This design was run with a modified .lib file in place of the original IHP SG13G2 PDK's. Gate delays, capacitances and power were changed (see the excerpt below), so these are not the results of the original IHP SG13G2. The PDK's .lef, .gds and wire RC files are unchanged.

==> config.mk <==
export PLATFORM = ihp-sg13g2
export DESIGN_NAME = config_bus_driver
export DESIGN_NICKNAME = d
export VERILOG_FILES = /design/src/rtl/config_bus_driver.sv
export SDC_FILE = /design/constraint.sdc
export NUM_CORES = 1
export LEC_CHECK = 0
export ABC_AREA = 0
export BUFFER_PORTS_ARGS = -buffer_cell sg13g2_buf_2
export CORE_MARGIN = 22
export CORE_UTILIZATION = 25
export CTS_CLUSTER_SIZE = 7
export DETAILED_ROUTE_END_ITERATION = 10
export LIB_FILES = /design/modified/sg13g2_stdcell_typ_1p20V_25C.lib
export PLACE_DENSITY = 0.46
export SKIP_LAST_GASP = 1
export SYNTH_ARGS = -nofsm -noshare
export SYNTH_HDL_FRONTEND = slang
export SYNTH_SLANG_ARGS = --single-unit
==> constraint.sdc <==
create_clock -name clk -period 1.37 [get_ports clk]
set_input_delay 0 -clock clk [delete_from_list [all_inputs] [get_ports clk]]
set_output_delay 0 -clock clk [all_outputs]
set_load 0.02 [all_outputs]
==> src/rtl/config_bus_driver.sv <==
// Config-bus master: turns one valid/ready request into a single config_read/config_write
// transaction and returns captured read data on a valid/ready response channel.
module config_bus_driver #(
    parameter int ADDR_WIDTH = 8,
    parameter int DATA_WIDTH = 32,
    parameter int READ_WAIT  = 0
) (
    input  logic                  clk,
    input  logic                  reset,
    input  logic                  req_valid,
    output logic                  req_ready,
    input  logic                  req_write,
    input  logic [ADDR_WIDTH-1:0] req_addr,
    input  logic [DATA_WIDTH-1:0] req_data,
    output logic                  rsp_valid,
    input  logic                  rsp_ready,
    output logic [DATA_WIDTH-1:0] rsp_data,
    output logic [ADDR_WIDTH-1:0] config_config_addr,
    output logic [DATA_WIDTH-1:0] config_config_data,
    output logic                  config_read,
    output logic                  config_write,
    input  logic [DATA_WIDTH-1:0] read_config_data,
    output logic                  busy
);

    typedef enum logic [1:0] {
        ST_IDLE  = 2'd0,
        ST_ISSUE = 2'd1,
        ST_WAIT  = 2'd2,
        ST_RESP  = 2'd3
    } state_e;

    localparam logic [3:0] WAIT_LOAD = 4'(READ_WAIT);

    state_e                  state_q, state_d;
    logic                    op_write_q, op_write_d;
    logic [ADDR_WIDTH-1:0]   addr_q, addr_d;
    logic [DATA_WIDTH-1:0]   data_q, data_d;
    logic [DATA_WIDTH-1:0]   rsp_data_q, rsp_data_d;
    logic [3:0]              wait_cnt_q, wait_cnt_d;
    logic                    req_ready_q, req_ready_d;
    logic                    busy_q, busy_d;
    logic                    cfg_read_q, cfg_read_d;
    logic                    cfg_write_q, cfg_write_d;
    logic                    rsp_valid_q, rsp_valid_d;

    // Next-state and datapath: fields are sampled only at the accept edge in IDLE
    always_comb begin
        state_d    = state_q;
        op_write_d = op_write_q;
        addr_d     = addr_q;
        data_d     = data_q;
        rsp_data_d = rsp_data_q;
        wait_cnt_d = wait_cnt_q;
        case (state_q)
            ST_IDLE: begin
                if (req_valid) begin
                    op_write_d = req_write;
                    addr_d     = req_addr;
                    data_d     = req_data;
                    state_d    = ST_ISSUE;
                end else begin
                    state_d = ST_IDLE;
                end
            end
            ST_ISSUE: begin
                if (op_write_q) begin
                    state_d = ST_IDLE;
                end else if (WAIT_LOAD == 4'd0) begin
                    rsp_data_d = read_config_data;
                    state_d    = ST_RESP;
                end else begin
                    wait_cnt_d = WAIT_LOAD;
                    state_d    = ST_WAIT;
                end
            end
            ST_WAIT: begin
                // A count of 1 (or a corrupted 0) ends the wait so the FSM can never stall here
                if (wait_cnt_q <= 4'd1) begin
                    wait_cnt_d = 4'd0;
                    rsp_data_d = read_config_data;
                    state_d    = ST_RESP;
                end else begin
                    wait_cnt_d = wait_cnt_q - 4'd1;
                    state_d    = ST_WAIT;
                end
            end
            ST_RESP: begin
                if (rsp_ready) begin
                    state_d = ST_IDLE;
                end else begin
                    state_d = ST_RESP;
                end
            end
            default: begin
                state_d    = ST_IDLE;
                wait_cnt_d = 4'd0;
            end
        endcase
    end

    // Output decode from the next state so every output port comes straight off a flop
    always_comb begin
        req_ready_d = 1'b0;
        busy_d      = 1'b1;
        cfg_read_d  = 1'b0;
        cfg_write_d = 1'b0;
        rsp_valid_d = 1'b0;
        case (state_d)
            ST_IDLE: begin
                req_ready_d = 1'b1;
                busy_d      = 1'b0;
            end
            ST_ISSUE: begin
                if (op_write_d) begin
                    cfg_write_d = 1'b1;
                end else begin
                    cfg_read_d = 1'b1;
                end
            end
            ST_WAIT: begin
                cfg_read_d = 1'b1;
            end
            ST_RESP: begin
                rsp_valid_d = 1'b1;
            end
            default: begin
                busy_d = 1'b0;
            end
        endcase
    end

    // State and output registers with synchronous active-high reset
    always_ff @(posedge clk) begin
        if (reset) begin
            state_q     <= ST_IDLE;
            op_write_q  <= 1'b0;
            addr_q      <= '0;
            data_q      <= '0;
            rsp_data_q  <= '0;
            wait_cnt_q  <= 4'd0;
            req_ready_q <= 1'b1;
            busy_q      <= 1'b0;
            cfg_read_q  <= 1'b0;
            cfg_write_q <= 1'b0;
            rsp_valid_q <= 1'b0;
        end else begin
            state_q     <= state_d;
            op_write_q  <= op_write_d;
            addr_q      <= addr_d;
            data_q      <= data_d;
            rsp_data_q  <= rsp_data_d;
            wait_cnt_q  <= wait_cnt_d;
            req_ready_q <= req_ready_d;
            busy_q      <= busy_d;
            cfg_read_q  <= cfg_read_d;
            cfg_write_q <= cfg_write_d;
            rsp_valid_q <= rsp_valid_d;
        end
    end

    assign req_ready          = req_ready_q;
    assign busy               = busy_q;
    assign config_read        = cfg_read_q;
    assign config_write       = cfg_write_q;
    assign rsp_valid          = rsp_valid_q;
    assign rsp_data           = rsp_data_q;
    assign config_config_addr = addr_q;
    assign config_config_data = data_q;

endmodule

==> ihp-sg13g2_excerpts/config.mk <==
# Excerpt of ihp-sg13g2/config.mk
# A value set with ?= is a default, which the design's own settings replace.
export DONT_USE_CELLS += \
sg13g2_lgcp_1 \
sg13g2_sighold \
sg13g2_slgcp_1 \
sg13g2_dfrbp_2
export CORE_MARGIN ?= 17.5
export PLACE_DENSITY ?= 0.65
export MIN_ROUTING_LAYER    ?= Metal2
export MAX_ROUTING_LAYER    ?= Metal5
==> ihp-sg13g2_excerpts/tech.lef <==
# Excerpt of ihp-sg13g2/lef/sg13g2_tech.lef
LAYER Metal2
  TYPE ROUTING ;
  DIRECTION VERTICAL ;
  PITCH 0.48 ;
  WIDTH 0.20 ;
END Metal2
LAYER Metal3
  TYPE ROUTING ;
  DIRECTION HORIZONTAL ;
  PITCH 0.42 ;
  WIDTH 0.20 ;
END Metal3
LAYER Metal4
  TYPE ROUTING ;
  DIRECTION VERTICAL ;
  PITCH 0.48 ;
  WIDTH 0.20 ;
END Metal4
LAYER Metal5
  TYPE ROUTING ;
  DIRECTION HORIZONTAL ;
  PITCH 0.42 ;
  WIDTH 0.20 ;
END Metal5
# Excerpt of ihp-sg13g2/lef/sg13g2_stdcell.lef
SITE CoreSite
  CLASS CORE ;
  SIZE 0.48 BY 3.78 ;
END CoreSite
==> ihp-sg13g2_excerpts/setRC.tcl <==
# Excerpt of ihp-sg13g2/setRC.tcl
# Resistance in kohm and capacitance in pF, per um of wire. Final timing uses extracted values instead.
set_layer_rc -layer Metal2 -resistance 2.53519E-03 -capacitance 1.69121E-04
set_layer_rc -layer Metal3 -resistance 1.54329E-03 -capacitance 1.82832E-04
set_layer_rc -layer Metal4 -resistance 6.31424E-04 -capacitance 1.66454E-04
set_layer_rc -layer Metal5 -resistance 6.84051E-04 -capacitance 8.57431E-05
set_wire_rc -signal -resistance 2.07259E-03 -capacitance 1.73072E-04
set_wire_rc -clock -resistance 2.48603E-03 -capacitance 1.44812E-04
==> ihp-sg13g2_excerpts/modified/cells.lib <==
/* Modified .lib (not the original IHP SG13G2 values) */
/* Excerpt of the modified library that the flow read. Cells: for some kinds of gate, the type with
   the most total area after synthesis of run 1. Some cells of the worst setup path after synthesis
   of run 1 are included. Delay tables are given for some arcs of that path, cut to the rows and
   columns near its slews and loads. Further tables are examples, with their first few index points
   only. Other cells, attributes and tables are omitted. */
/* /design/modified/sg13g2_stdcell_typ_1p20V_25C.lib (modified) */
library (sg13g2_stdcell_typ_1p20V_25C) {
  delay_model : table_lookup;
  capacitive_load_unit (1,pf);
  leakage_power_unit : "1pW";
  time_unit : "1ns";
  voltage_unit : "1V";
  nom_voltage : 1.2;
  power_lut_template (POWER_7x7ds1) {
    variable_1 : input_transition_time;
    variable_2 : total_output_net_capacitance;
  }
  lu_table_template (TIMING_DELAY_7x7ds1) {
    variable_1 : input_net_transition;
    variable_2 : total_output_net_capacitance;
  }
  power_lut_template (passive_POWER_7x1ds1) {
    variable_1 : input_transition_time;
  }
  cell (sg13g2_a21oi_1) {
    area : 9.072;
    cell_leakage_power : 91.5816;
    pin (Y) {
      direction : "output";
      function : "!((A1*A2)+B1)";
      timing () {
        related_pin : "A2";
        timing_sense : negative_unate;
        timing_type : combinational;
        cell_rise (TIMING_DELAY_7x7ds1) {
          index_1 ("0.0186, 0.0966");
          index_2 ("0.001, 0.0234, 0.039");
          values ( \
            "0.0747259, 0.253573, 0.376445", \
            "0.113049, 0.298706, 0.42177" \
          );
        }
      }
      internal_power () {
        related_pin : "B1";
        rise_power (POWER_7x7ds1) {
          index_1 ("0.0186, 0.0966, 0.174");
          index_2 ("0.001, 0.0234, 0.039");
          values ( \
            "0.00255754, 0.00306783, 0.00302076", \
            "0.00248975, 0.00278401, 0.00283879", \
            "0.00266538, 0.00269671, 0.00276457" \
          );
        }
      }
    }
    pin (A1) {
      direction : "input";
      capacitance : 0.00286322;
    }
    pin (A2) {
      direction : "input";
      capacitance : 0.00289702;
    }
    pin (B1) {
      direction : "input";
      capacitance : 0.00273438;
    }
  }
  cell (sg13g2_and2_1) {
    area : 9.072;
    cell_leakage_power : 66.0528;
    pin (X) {
      direction : "output";
      function : "(A*B)";
      timing () {
        related_pin : "A";
        timing_sense : positive_unate;
        timing_type : combinational;
        cell_rise (TIMING_DELAY_7x7ds1) {
          index_1 ("0.0186, 0.0966");
          index_2 ("0.001, 0.0234");
          values ( \
            "0.12928, 0.26341", \
            "0.19205, 0.328078" \
          );
        }
      }
    }
    pin (A) {
      direction : "input";
      capacitance : 0.00269511;
    }
    pin (B) {
      direction : "input";
      capacitance : 0.00268829;
    }
  }
  cell (sg13g2_buf_8) {
    area : 23.5872;
    cell_leakage_power : 346.345;
    pin (X) {
      direction : "output";
      function : "A";
      timing () {
        related_pin : "A";
        timing_sense : positive_unate;
        timing_type : combinational;
        cell_fall (TIMING_DELAY_7x7ds1) {
          index_1 ("0.0186, 0.0966, 0.174");
          index_2 ("0.001, 0.1872");
          values ( \
            "0.0983436, 0.200591", \
            "0.156309, 0.260444", \
            "0.194902, 0.302412" \
          );
        }
      }
    }
    pin (A) {
      direction : "input";
      capacitance : 0.010022;
    }
  }
  cell (sg13g2_dfrbpq_1) {
    area : 48.9888;
    cell_leakage_power : 214.417;
    pin (Q) {
      direction : "output";
      function : "IQ";
      timing () {
        related_pin : "CLK";
        timing_sense : non_unate;
        timing_type : rising_edge;
        cell_rise (TIMING_DELAY_7x7ds1) {
          index_1 ("0.0186, 0.0966");
          index_2 ("0.0234, 0.039, 0.0648");
          values ( \
            "0.254789, 0.304603, 0.387253", \
            "0.298657, 0.348604, 0.430843" \
          );
        }
      }
    }
    pin (CLK) {
      direction : "input";
      capacitance : 0.00290816;
      internal_power () {
        rise_power (passive_POWER_7x1ds1) {
          index_1 ("0.0186, 0.0966");
          values ( \
            "0.00961072, 0.00927463" \
          );
        }
      }
    }
    pin (D) {
      direction : "input";
      capacitance : 0.0014906;
    }
    pin (RESET_B) {
      direction : "input";
      capacitance : 0.00534099;
    }
    ff (IQ,IQN) {
      clear : "RESET_B'";
      clocked_on : "CLK";
      next_state : "D";
    }
  }
  cell (sg13g2_inv_1) {
    area : 5.4432;
    cell_leakage_power : 27.7214;
    pin (Y) {
      direction : "output";
      function : "!(A)";
      timing () {
        related_pin : "A";
        timing_sense : negative_unate;
        timing_type : combinational;
        cell_rise (TIMING_DELAY_7x7ds1) {
          index_1 ("0.0186, 0.0966, 0.174");
          index_2 ("0.001, 0.0234");
          values ( \
            "0.0324922, 0.134137", \
            "0.0629368, 0.201259", \
            "0.0781457, 0.254427" \
          );
        }
      }
    }
    pin (A) {
      direction : "input";
      capacitance : 0.00349829;
    }
  }
  cell (sg13g2_nand2_1) {
    area : 7.2576;
    cell_leakage_power : 69.0588;
    pin (Y) {
      direction : "output";
      function : "!(A*B)";
      internal_power () {
        related_pin : "B";
        rise_power (POWER_7x7ds1) {
          index_1 ("0.0186, 0.0966");
          index_2 ("0.001, 0.0234, 0.039");
          values ( \
            "0.00180306, 0.00193944, 0.00191662", \
            "0.00166205, 0.00181361, 0.00181841" \
          );
        }
      }
    }
    pin (A) {
      direction : "input";
      capacitance : 0.00314566;
    }
    pin (B) {
      direction : "input";
      capacitance : 0.00324615;
    }
  }
  cell (sg13g2_nand2b_1) {
    area : 9.072;
    pin (Y) {
      direction : "output";
      function : "!(!A_N*B)";
      timing () {
        related_pin : "A_N";
        timing_sense : positive_unate;
        timing_type : combinational;
        cell_fall (TIMING_DELAY_7x7ds1) {
          index_1 ("0.0186, 0.0966");
          index_2 ("0.001, 0.0234");
          values ( \
            "0.102746, 0.260245", \
            "0.155567, 0.314039" \
          );
        }
      }
    }
    pin (A_N) {
      direction : "input";
      capacitance : 0.00244398;
    }
    pin (B) {
      direction : "input";
      capacitance : 0.00329765;
    }
  }
  cell (sg13g2_nor2b_2) {
    area : 12.7008;
    pin (Y) {
      direction : "output";
      function : "!(A+!B_N)";
      timing () {
        related_pin : "B_N";
        timing_sense : positive_unate;
        timing_type : combinational;
        cell_rise (TIMING_DELAY_7x7ds1) {
          index_1 ("0.0186, 0.0966, 0.174");
          index_2 ("0.001, 0.0468");
          values ( \
            "0.0989822, 0.269617", \
            "0.146896, 0.31768", \
            "0.178706, 0.350489" \
          );
        }
      }
    }
    pin (A) {
      direction : "input";
      capacitance : 0.00708956;
    }
    pin (B_N) {
      direction : "input";
      capacitance : 0.00335059;
    }
  }
  cell (sg13g2_nor3_1) {
    area : 9.072;
    cell_leakage_power : 56.0996;
    pin (Y) {
      direction : "output";
      function : "!(A+B+C)";
    }
    pin (A) {
      direction : "input";
      capacitance : 0.00376372;
    }
    pin (B) {
      direction : "input";
      capacitance : 0.00377783;
    }
    pin (C) {
      direction : "input";
      capacitance : 0.00362345;
    }
  }
  cell (sg13g2_o21ai_1) {
    area : 9.072;
    cell_leakage_power : 103.845;
    pin (Y) {
      direction : "output";
      function : "!((A1+A2)*B1)";
      timing () {
        related_pin : "A1";
        timing_sense : negative_unate;
        timing_type : combinational;
        cell_rise (TIMING_DELAY_7x7ds1) {
          index_1 ("0.0186, 0.0966, 0.174");
          index_2 ("0.001, 0.0234");
          values ( \
            "0.106946, 0.357803", \
            "0.152557, 0.409651", \
            "0.182214, 0.454024" \
          );
        }
      }
    }
    pin (A1) {
      direction : "input";
      capacitance : 0.00316926;
    }
    pin (A2) {
      direction : "input";
      capacitance : 0.00314016;
    }
    pin (B1) {
      direction : "input";
      capacitance : 0.00301705;
    }
  }
  cell (sg13g2_or3_1) {
    area : 12.7008;
    cell_leakage_power : 56.0846;
    pin (X) {
      direction : "output";
      function : "(A+B+C)";
      timing () {
        related_pin : "A";
        timing_sense : positive_unate;
        timing_type : combinational;
        cell_rise (TIMING_DELAY_7x7ds1) {
          index_1 ("0.0186, 0.0966, 0.174");
          index_2 ("0.001, 0.0234, 0.039");
          values ( \
            "0.0781132, 0.159958, 0.212847", \
            "0.127585, 0.209907, 0.262748", \
            "0.161219, 0.244863, 0.297658" \
          );
        }
      }
    }
    pin (A) {
      direction : "input";
      capacitance : 0.00254235;
    }
    pin (B) {
      direction : "input";
      capacitance : 0.00247708;
    }
    pin (C) {
      direction : "input";
      capacitance : 0.00235502;
    }
  }
  cell (sg13g2_tiehi) {
    area : 7.2576;
    cell_leakage_power : 29.033;
    pin (L_HI) {
      direction : "output";
      function : "1";
    }
  }
  cell (sg13g2_xnor2_1) {
    area : 14.5152;
    cell_leakage_power : 149.971;
    pin (Y) {
      direction : "output";
      function : "!(A^B)";
      timing () {
        related_pin : "A";
        timing_sense : non_unate;
        timing_type : combinational;
        cell_rise (TIMING_DELAY_7x7ds1) {
          index_1 ("0.0186, 0.0966");
          index_2 ("0.001, 0.0234, 0.039");
          values ( \
            "0.0848579, 0.290807, 0.431101", \
            "0.127823, 0.340989, 0.481851" \
          );
        }
      }
    }
    pin (A) {
      direction : "input";
      capacitance : 0.00584666;
    }
    pin (B) {
      direction : "input";
      capacitance : 0.00529184;
    }
  }
}
Results with the modified .lib:
After elaboration in Yosys (flattened, before gate mapping)
Index checks and enable logic that the tools add are counted.

operators by class
  order comparisons = 1
  bitwise operators = 1
  div/mod/pow operators = 0
  $add $sub $neg = 1
  multiplexer cells = 17
  shift operators = 0
  reductions and logical operators = 6
  multipliers = 0
  equality and inequality tests = 8

operators by type and width
  cell                                                                   number
  32-bit two-way mux                                                     2
  32-bit case mux with 2 select lines                                    1
  1-bit two-way mux                                                      9
  2-bit equality test, second input constant                             4
  2-bit case mux with 4 select lines                                     1
  2-bit by 1-bit equality test with 1-bit output, second input constant  2
  4-bit by 1-bit <= comparator with 1-bit output, second input constant  1
  2-bit logical NOT                                                      2
  2-bit two-way mux                                                      2
  4-bit two-way mux                                                      1
  2-bit != test, second input constant                                   2
  4-bit by 1-bit subtractor with 4-bit output, second input constant     1
  3-bit AND reduction                                                    1
  1-bit case mux with 2 select lines                                     1
  2-bit AND reduction                                                    1
  2-bit nonzero test                                                     1
  2-bit OR reduction                                                     1
  1-bit inverter                                                         1

word-level totals
  memory bits (read-only) = 0
  bits in latches = 0
  flip-flop bits (word level) = 84
  bits of input ports = 77
  memory bits (writable) = 0
  memories kept = 0

Depth between registers and ports, before layout
Gate-level depths: netlist of run 1.

  word-level depth = 6
  depth in mapped cells = 6

Least setup slack after synthesis of run 1
Ideal clock, no wire load.

  kind = reg-to-reg
  start point = reg state_q[1]
  end point = reg rsp_data_q[21] (netlist: rsp_data[21])
  arrival = 1.231 ns
  cell stages (with the launch flop) = 7
  clock period less this slack = 1.388 ns
  setup time = 0.158 ns
  setup slack = -0.018 ns
  path buffers = 2
  required time = 1.212 ns
  path through = dfrbpq_1 nor2b_2 a22oi_1 buf_8 buf_8 nand2b_1 a21oi_1

on the way
  word-level cells in the longest chain between the ends = 3
  elaborated cells on any way between the ends = 7
  classes of those cells = eq/ne (4); mux (1); reduce/logical (2)

RTL lines
  element                                                                                       RTL line  RTL
  start: declaration                                                                            35        state_e state_q, state_d;
  start signal: assignment                                                                      148       state_q <= state_d;
  2-bit equality test / 2-bit by 1-bit equality test with 1-bit output (equally long branches)  55        case (state_q)
  2-bit != test (no line) / 2-bit nonzero test (equally long branches)                          --
  3-bit AND reduction (no line)                                                                 --
  end signal: assignment                                                                        152       rsp_data_q <= rsp_data_d;
  end: declaration                                                                              39        logic [DATA_WIDTH-1:0] rsp_data_q, rsp_data_d;

Several ways; a longest one is shown, not always the timed one.
A chain may end at the register's enable or synchronous reset.

Worst setup path after layout of run 1
  start point = reg state_q[0]
  end point = reg rsp_data_q[15] (netlist: rsp_data[15])

The elaborated chain is that of the path after synthesis.

The excerpt's cells in the synthesized netlist of run 1
cells by type
  cell              number  area of all instances (µm²)
  dfrbpq_1          84      4115.1
  nand2_1           116     841.9
  a21oi_1           76      689.5
  nand2b_1          35      317.5
  buf_8             9       212.3
  nor3_1            6       54.4
  inv_1             4       21.8
  and2_1            2       18.1
  o21ai_1           2       18.1
  xnor2_1           1       14.5
  nor2b_2           1       12.7
  or3_1             1       12.7
  tiehi             1       7.3
  other types (10)  28      270.3
  total             366     6606.2

Cell delays on the worst setup path before layout of run 1
Ideal clock, no wire load.

launch
  kind = reg-to-reg
  clock arrival at the launching flip-flop = 0.0000 ns

arc by arc
  cell      pins      transitions   slew at the input (ns)  load (pF)  arc delay (ns)  output arrival (ns)
  dfrbpq_1  CLK -> Q  rise -> rise  0.0000                  0.0272     0.2566          0.2566
  nor2b_2   B_N -> Y  rise -> rise  0.1363                  0.0172     0.2236          0.4802
  a22oi_1   A1 -> Y   rise -> fall  0.1218                  0.0098     0.1723          0.6525
  buf_8     A -> X    fall -> fall  0.1316                  0.0574     0.2058          0.8582
  buf_8     A -> X    fall -> fall  0.0631                  0.0255     0.1450          1.0032
  nand2b_1  A_N -> Y  fall -> fall  0.0415                  0.0028     0.1313          1.1345
  a21oi_1   A2 -> Y   fall -> rise  0.0543                  0.0015     0.0962          1.2307

end of the path
  arrival = 1.2307 ns
  required time = 1.2124 ns
  setup slack = -0.0183 ns

Results with the modified .lib:
==> impl_metrics.toml, run 1 <==
[outcome]
status = "finished with violations"
violations = "max-fanout violations, negative setup slack"

[sta]
finalHoldViolCount = 0
max_freq_mhz = 641
maxSlewViolCount = 0
worst_slew_pin_slew_ns = 0.361
fin_skew_ns = 0.0216
setup_viol = 69
max_slew_margin_pct = 85.6
fin_hold_ws_ns = 0.274
post-route-period-util_pct = 114
fin_ws_ns = -0.189
drv_fanout = 1
rsz0062_at_grt = "yes"
period_minus_slack_ns = 1.56

[route]
wl_per_cell_um = 23.3
ant_nets = 0
first_iter_violations = 100
drc_errors = 0
wirelength_um = 17300
drtPass1Iterations = 4
avgViaCountPerCell = 4.66
vias = 3466

[floorplan]
pin_count = 154
dieArea_sq_um = 42700
core_area_sq_um = 25800
fp.dieH_um = 207
die_w_um = 207
nWellTaps = 0
start_util_pct = 25.6
num_rows = 42

[yosys]
synth_compound_area_share_pct = 11.3
yosys.area.top_type_share_pct = 62.3
syn_area_sq_um = 6610
synth_seq_cells = 84
yosys_warnings = 1
synth-xor-area-share_pct = 0.220
synth_comb_area_leader = "simple AND/OR/NAND/NOR gates"
syn_avg_cell_area_sq_um = 18.0
synth_cell_types = 23
synthMuxAreaShare_pct = 0
synth-seq-area-share_pct = 62.3
synth_simple_gate_area_share_pct = 20.2
yosys.area.top_type = "dfrbpq_1"
synth_cells = 366
synth_area_leaders = "dfrbpq_1, nand2_1, a21oi_1"

[layout]
final_common_cell = "buf_2"
n_antenna_cell = 0
final_cell_mix = "buf_2, tiehi, dfrbpq_1, dlygate4sd3_1, nand2_1"
syn2layout_area_growth_pct = 81.8
fillerInstances = 1516
final_area_sq_um = 12000
drive_gt1_share_pct = 44.5
final_cells = 744
nets = 811
post-route-util_pct = 46.6

[critical_path]
path_buf_inv = 2
cp_top_family = "buffers and inverters"
worstPathMaxFanout = 8
cp_slowest_stage_delay_ns = 0.32
path_common_cell = "buf_8"
arrival_ns = 1.95
crit_required_ns = 1.76
crit_path_top_delay_cell = "buf_8"
start_kind = "register"
cp-end-kind = "register"
worstPathCellList = "nor2b_2 > a22oi_1 > buf_8 > buf_8 > nand2_1 > a21oi_2"
path_class = "register to register"

[placed_design]
gp_congestion = 0.564
hpwl_um = 13000
dpl-instance-area_sq_um = 8780
io_buffers = 153
dp.cells = 632

[clock_network]
clock_latency_ns = 0.55
numCtsBuffers = 17
cts_sinks = 84
max-clock-path-buffers = 2
clockRootBuffer = "buf_8"
cts.reportedPaths.clkPinSlew_ns = 0.06
cts_tree = "done"
h-tree-depth = 4

[global_route]
grt_max_degree = 17
grt.busiest_layer = "Metal2"
grt_pass1_wl_um = 25900
metal4_usage_pct = 0
grt_pass1_vias = 3865
grt_util_metal3_pct = 8.89
grt_use_metal2_pct = 13.4
antenna_found_initial = 0
globalRouteOverflowTotal = 0
track_usage_pct = 5.44

[pwr]
totalPowerFinal_mw = 9.29
irDropWorstVdd_uv = 35700
power_density_nw_per_um2 = 774
p_leak_nw = 491

[hold_path]
hold_class = "input port to register"

[job]
maxCapViolations = 0
-- layer usage --
| metal | vias to the layer above | routed length, um | part of all wire (%) |
|---|---|---|---|
| Metal3 | 12 | 7880 | 46 |
| Metal2 | 1516 | 9380 | 54 |
| Metal4 | 0 | 32 | 0.18 |
| Metal5 | - | 0 | 0 |
| Metal1 | 1938 | - | - |
-- report_power, final --
group          switching [mW]  total [mW]  internal [mW]
Sequential              0.110        3.31           3.20
Clock                   0.881        3.76           2.88
Combinational           0.821        2.22           1.40
-- flip-flops by register name, summed over array words and instances (netlist names), 2 cells and up --
name / count
config_config_addr: 8
wait_cnt_q: 4
state_q: 2
config_config_data: 32
rsp_data: 32
-- worst register-to-register path, stage delays in order, from the launching register on --
cell      delay, ns
dfrbpq_2       0.25
nor2b_2        0.12
a22oi_1        0.29
buf_8          0.32
buf_8          0.17
nand2_1        0.11
a21oi_2        0.13
-- path summary, 6_finish.rpt --
check / from / end / slack (ns) / cells after the start
max: state_q[0]$_SDFF_PP0_ / rsp_data[15]$_SDFFE_PP0P_ / -0.19 / 6
min: req_valid / state_q[0]$_SDFF_PP0_ / 0.27 / 6
max reg2reg: state_q[0]$_SDFF_PP0_ / rsp_data[15]$_SDFFE_PP0P_ / -0.19 / 6
min reg2reg: rsp_data[22]$_SDFFE_PP0P_ / rsp_data[22]$_SDFFE_PP0P_ / 0.39 / 2
-- layout make-up --
type	instances	area [sq um]	share of cell area, %
sequential	84	4120	34.3
timing repair buffer	292	3820	31.8
multi-input combinational	251	2580	21.5
clock buffer	29	858	7.15
tie	84	610	5.08
inverter	4	23.6	0.196
-- stage by stage --
| step | worst slack, ns | setup TNS (ns) |
|---|---|---|
| 5_1_grt | -0.322 | -14.64 |
| 6_report | -0.189 | -6.43 |
| 4_1_cts | -0.154 | -4.48 |
| 3_3_place_gp | -0.183 | -6.51 |
| 3_5_place_dp | -0.213 | -8.00 |
| 2_1_floorplan | 0.0261 | 0 |
-- cells by family after synthesis --
kind of cell / Yosys count
AO/OA/AOI/OAI: 81
flip-flops: 84
AND/OR/NAND/NOR: 169
XOR/XNOR: 1
other: 1
buffers and inverters: 30
-- repair_timing --
| action | 4_1_cts | 5_1_grt |
|---|---|---|
| endpoints found under the hold margin | 79 | 1 |
| pin swaps | 52 | 65 |
| setup buffers | 7 | 2 |
| endpoints found under the setup margin | 71 | 80 |
| hold buffers | 74 | 1 |
| resized for setup | 80 | 81 |
-- Yosys cell counts --
cell        n
nand2b_1   35
nand2_1   116
and3_1      1
nor4_1      1
or3_1       1
a221oi_1    1
inv_1       4
and2_1      2
xnor2_1     1
buf_4       3
buf_8       9
a22oi_1     2
nor3_1      6
dfrbpq_1   84
buf_2       5
tiehi       1
nor2_1      3
buf_1       9
nor2b_2     1
o21ai_1     2
nor2b_1     2
a21oi_1    76
nor3_2      1
Power figures use the tool's default switching activity.
==> run 2: changes to the inputs <==
Settings changed: MAX_ROUTING_LAYER from default to Metal4, REMOVE_ABC_BUFFERS from default to 1, SKIP_LAST_GASP 1 to default.
Results with the modified .lib:
==> run 2 against run 1 <==
  * Final cell count unchanged
  * Core utilization is 0.15 points lower
  * Clock power hardly changed
  * Die area unchanged
  * Critical path depth did not move
  * Clock-buffer cell count unchanged
  * Design area shrank 0.33%
  * The flow still finishes with violations (max-fanout violations, negative setup slack)
  * Combinational power down 3%
  * Hold slack worse by 0.27 ns
  * Non-clock buffer count unchanged
==> impl_metrics.toml, run 2 (same netlist as run 1, synthesis figures left out) <==
[outcome]
status = "finished with violations"
violations = "max-fanout violations, negative setup slack"

[layout]
multi_input_area_sq_um = 2570
final_cell_mix = "buf_2, tiehi, dfrbpq_1, dlygate4sd3_1, nand2_2"
post-route-util_pct = 46.5
register_area_sq_um = 4120
fillerInstances = 1536
drive_gt1_share_pct = 44.2
syn2layout_area_growth_pct = 81.2
nets = 811
n_antenna_cell = 0
final_common_cell = "buf_2"

[floorplan]
die_w_um = 207
pin_count = 154
dieArea_sq_um = 42700
core_area_sq_um = 25800
start_util_pct = 25.6
nWellTaps = 0
fp.dieH_um = 207
num_rows = 42

[clock_network]
cts_tree = "done"
max-clock-path-buffers = 2
numCtsBuffers = 17
cts.reportedPaths.clkPinSlew_ns = 0.06
clock_latency_ns = 0.54
h-tree-depth = 4
clockRootBuffer = "buf_8"
cts_sinks = 84

[route]
dr_wl_metal3_um = 8420
route.metal4.wl_um = 30
ant_nets = 0
first_iter_violations = 62
wirelength_um = 17300
avgViaCountPerCell = 4.56
wl_per_cell_um = 23.3
wl_metal2_um = 8890
vias = 3394
drc_errors = 0
drtPass1Iterations = 4

[pwr]
power.switching_mw = 1.80
irDropWorstVdd_uv = 10100
p_clk_share_pct = 40.7
p_int_mw = 7.43
p_leak_nw = 489
switching_share_pct = 19.5
pwr-share-comb_pct = 23.4
seqPwrFrac_pct = 35.8
power_density_nw_per_um2 = 771

[sta]
period_minus_slack_ns = 1.55
setup_viol = 49
maxSlewViolCount = 0
worst_slew_pin_slew_ns = 0.378
post-route-period-util_pct = 113
max_freq_mhz = 645
max_slew_margin_pct = 84.9
fin_skew_ns = 0.00402
fin_ws_ns = -0.181
drv_fanout = 1
fin_hold_ws_ns = 0.00362
finalHoldViolCount = 0
rsz0062_at_grt = "yes"

[critical_path]
arrival_ns = 1.93
start_kind = "register"
path_class = "register to register"
worstPathMaxFanout = 8
cp-end-kind = "register"
crit_required_ns = 1.75

[global_route]
grt_pass1_wl_um = 25800
grt_pass1_vias = 3773
grt_max_degree = 17
antenna_found_initial = 0
globalRouteOverflowTotal = 0
track_usage_pct = 7.58

[hold_path]
hold_class = "input port to register"

[placed_design]
gp_congestion = 0.702
io_buffers = 153
hpwl_um = 13300

[job]
maxCapViolations = 0
==> run 2: changes by cell type in the layout (fill, tap and decap cells not counted), moves of 2 or more <==
cell,previous run,this run
buf_16,29,27
a21oi_2,46,43
a21oi_1,30,33
buf_2,169,171
nand2_2,57,60
nand2_1,59,56
buf_8,13,17
buf_4,6,2
==> run 2: worst max-delay path, cell delays in order, from the launching register on <==
cell      delay (ns)
dfrbpq_2        0.23
nor3_2          0.15
a22oi_1         0.30
buf_8           0.26
buf_8           0.15
nand2b_1        0.17
a21oi_2         0.12
==> run 2: metrics by stage <==
step	worst slack [ns]	setup TNS, ns	std cells	total power [mW]	cell area (sq um)
floorplan	-1.35	-69.25	423	3.99	6840
global route	-0.315	-11.88	744	9.57	12000
detailed placement	-0.384	-11.62	634	4.68	8790
CTS	-0.155	-4.85	742	9.09	11400
global placement	-0.187	-5.44	630	4.66	8760
finish	-0.181	-4.06	744	9.23	12000
==> run 2: worst paths after layout <==
kind | from | endpoint | slack, ns | depth (start not counted)
worst max-delay path | wait_cnt_q[2]$_SDFFE_PP0P_ | rsp_data[22]$_SDFFE_PP0P_ | -0.18 | 6
worst min-delay path | reset | config_config_data[11]$_SDFFE_PP0P_ | 0.004 | 3
worst max register to register | wait_cnt_q[2]$_SDFFE_PP0P_ | rsp_data[22]$_SDFFE_PP0P_ | -0.18 | 6
worst min register to register | rsp_data[2]$_SDFFE_PP0P_ | rsp_data[2]$_SDFFE_PP0P_ | 0.39 | 2
==> run 2: cell type report <==
class / count / share of cell area (%)
multi-input combinational: 251 / 21.4
inverter: 4 / 0.197
clock buffer: 29 / 7.17
tie: 84 / 5.09
sequential: 84 / 34.4
timing repair buffer: 292 / 31.7
==> run 2: layer usage <==
metal | track usage [%] | up-vias | part of all wire (%)
Metal5 | - | - | 0
Metal4 | 0 | 0 | 0.17
Metal3 | 9.37 | 6 | 49
Metal2 | 12.9 | 1469 | 51
Metal1 | - | 1919 | -
==> run 2: power by group through the flow <==
stage / Combinational (mW) / Clock (mW) / Sequential (mW)
floorplan: 0.522 / 0 / 3.47
global placement: 1.32 / 0 / 3.34
finish: 2.16 / 3.76 / 3.30
detailed placement: 1.34 / 0 / 3.35
CTS: 1.95 / 3.84 / 3.30
global route: 2.30 / 3.94 / 3.33
==> run 2: what timing repair did <==
item / CTS / global route
hold buffers: 75 / 1
gates resized for setup: 75 / 90
pin swaps: 35 / 48
setup endpoints to repair: 73 / 77
setup buffers: 5 / 1
endpoints found under the hold margin: 79 / 1
==> run 3: changes to the inputs <==
Settings changed: CORE_MARGIN 22 to default, RECOVER_POWER from default to 25.
Results with the modified .lib:
==> run 3 against run 2 <==
  * Highest routed layer unchanged
  * Design area grew 0.52%
  * Power rose by 1.1%
  * Core utilization rose by 0.24 points
  * The flow finishes with violations (negative hold slack, max-fanout violations, negative setup slack)
  * Critical path type unchanged
  * Largest power group unchanged
  * Critical endpoint is now rsp_data[2]$_SDFFE_PP0P_
==> impl_metrics.toml, run 3 (same netlist as run 1, synthesis figures left out) <==
[layout]
final_cells = 753
final_cell_mix = "buf_2, tiehi, dfrbpq_1, nand2_1, dlygate4sd3_1"
final_area_sq_um = 12000
n_antenna_cell = 0
drive_gt1_share_pct = 39.7
fillerInstances = 1497
nets = 820
syn2layout_area_growth_pct = 82.1
final_common_cell = "buf_2"
post-route-util_pct = 46.7

[pwr]
p_leak_nw = 491
p_clk_share_pct = 40.3
switching_share_pct = 19.5
p_int_mw = 7.51
power.switching_mw = 1.81
seqPwrFrac_pct = 35.4
irDropWorstVdd_uv = 28200
totalPowerFinal_mw = 9.33
power_density_nw_per_um2 = 775
pwr-share-comb_pct = 24.3

[global_route]
globalRouteOverflowTotal = 0
grt_max_degree = 17
antenna_found_initial = 0
track_usage_pct = 8.14
grt_pass1_vias = 3842
grt_pass1_wl_um = 25700

[sta]
max_slew_margin_pct = 84.9
finalHoldViolCount = 1
fin_skew_ns = 0.00389
drv_fanout = 1
worst_slew_pin_slew_ns = 0.379
rsz0062_at_grt = "yes"
fin_ws_ns = -0.137
max_freq_mhz = 663
post-route-period-util_pct = 110
maxSlewViolCount = 0
period_minus_slack_ns = 1.51
setup_viol = 67
fin_hold_ws_ns = -0.243

[hold_path]
hold_class = "input port to register"

[clock_network]
cts_sinks = 84
h-tree-depth = 4
cts.reportedPaths.clkPinSlew_ns = 0.05
numCtsBuffers = 17
clock_latency_ns = 0.54
cts_tree = "done"
max-clock-path-buffers = 2
hold_buffers = 74
clockRootBuffer = "buf_8"

[route]
wl_per_cell_um = 22.8
wirelength_um = 17200
vias = 3440
avgViaCountPerCell = 4.57
first_iter_violations = 101
ant_nets = 0
drc_errors = 0
drtPass1Iterations = 4

[placed_design]
io_buffers = 153
dpl-instance-area_sq_um = 8920
dp.cells = 640
gp_congestion = 0.738
hpwl_um = 12700

[critical_path]
arrival_ns = 1.90
path_common_cell = "buf_8"
cp_slowest_stage_delay_ns = 0.23
worstPathMaxFanout = 7
start_kind = "register"
crit_required_ns = 1.76
path_class = "register to register"
worstPathCellList = "nor3_2 > a22oi_1 > buf_8 > buf_8 > buf_1 > nand2b_1 > a21oi_1"
cp-end-kind = "register"
crit_path_top_delay_cell = "dfrbpq_2"

[floorplan]
pin_count = 154
fp.dieH_um = 198
dieArea_sq_um = 39000
num_rows = 42
nWellTaps = 0
die_w_um = 198
core_area_sq_um = 25800
start_util_pct = 25.6

[job]
maxCapViolations = 0

[outcome]
violations = "negative hold slack, max-fanout violations, negative setup slack"
status = "finished with violations"
[run 3: metrics by stage]
| stage | setup WS [ns] | TNS, ns |
|---|---|---|
| final | -0.137 | -4.62 |
| after global placement | -0.215 | -7.36 |
| after floorplan | -1.35 | -69.25 |
| after global routing | -0.298 | -12.71 |
| after detailed placement | -0.222 | -9.05 |
| after CTS | -0.173 | -3.85 |
[run 3: final cells by class]
type                    count  area [sq um]  area share (%)
clock buffers              29           858            7.13
repair buffers            301          3880            32.2
flip-flops and latches     84          4120            34.3
multi-input cells         251          2540            21.1
inverters                   4          23.6           0.196
tie cells                  84           610            5.07
[run 3: path summary, 6_finish.rpt]
path | startpoint | end | slack, ns | depth (start not counted)
hold reg to reg | rsp_data[19]$_SDFFE_PP0P_ | rsp_data[19]$_SDFFE_PP0P_ | 0.39 | 2
setup / recovery | wait_cnt_q[1]$_SDFFE_PP0P_ | rsp_data[2]$_SDFFE_PP0P_ | -0.14 | 7
hold / removal | read_config_data[22] | rsp_data[22]$_SDFFE_PP0P_ | -0.24 | 3
setup reg to reg | wait_cnt_q[1]$_SDFFE_PP0P_ | rsp_data[2]$_SDFFE_PP0P_ | -0.14 | 7
[run 3: routing by layer]
metal / share of wire (%) / global-route usage (%) / vias to the layer above / wire length [um]
Metal5: 0 / - / - / 0
Metal4: 0.076 / 0 / 0 / 13
Metal3: 47 / 10.1 / 2 / 8140
Metal2: 53 / 13.7 / 1487 / 9030
Metal1: - / - / 1951 / -
[run 3: repair_timing]
action                     in CTS  in global routing
gates cloned                    0                  0
hold endpoints to repair       82                  1
gates resized for setup        40                108
pin swaps                      19                 65
setup buffers                  10                  5
setup endpoints to repair      72                 76
[run 3: critical path: cells and delay by family, from the launching register on]
kind | cells | cell delay, ns
compound gates | 2 | 0.30
simple gates | 2 | 0.30
buf+inv | 3 | 0.53
flops | 1 | 0.23
[run 3: power by group through the flow]
stage                     sequential (mW)  clock [mW]  combinational (mW)
final                                3.30        3.76                2.26
after global routing                 3.32        3.94                2.40
after CTS                            3.30        3.83                1.96
after detailed placement             3.35           0                1.47
after global placement               3.35           0                1.46
after floorplan                      3.47           0               0.522
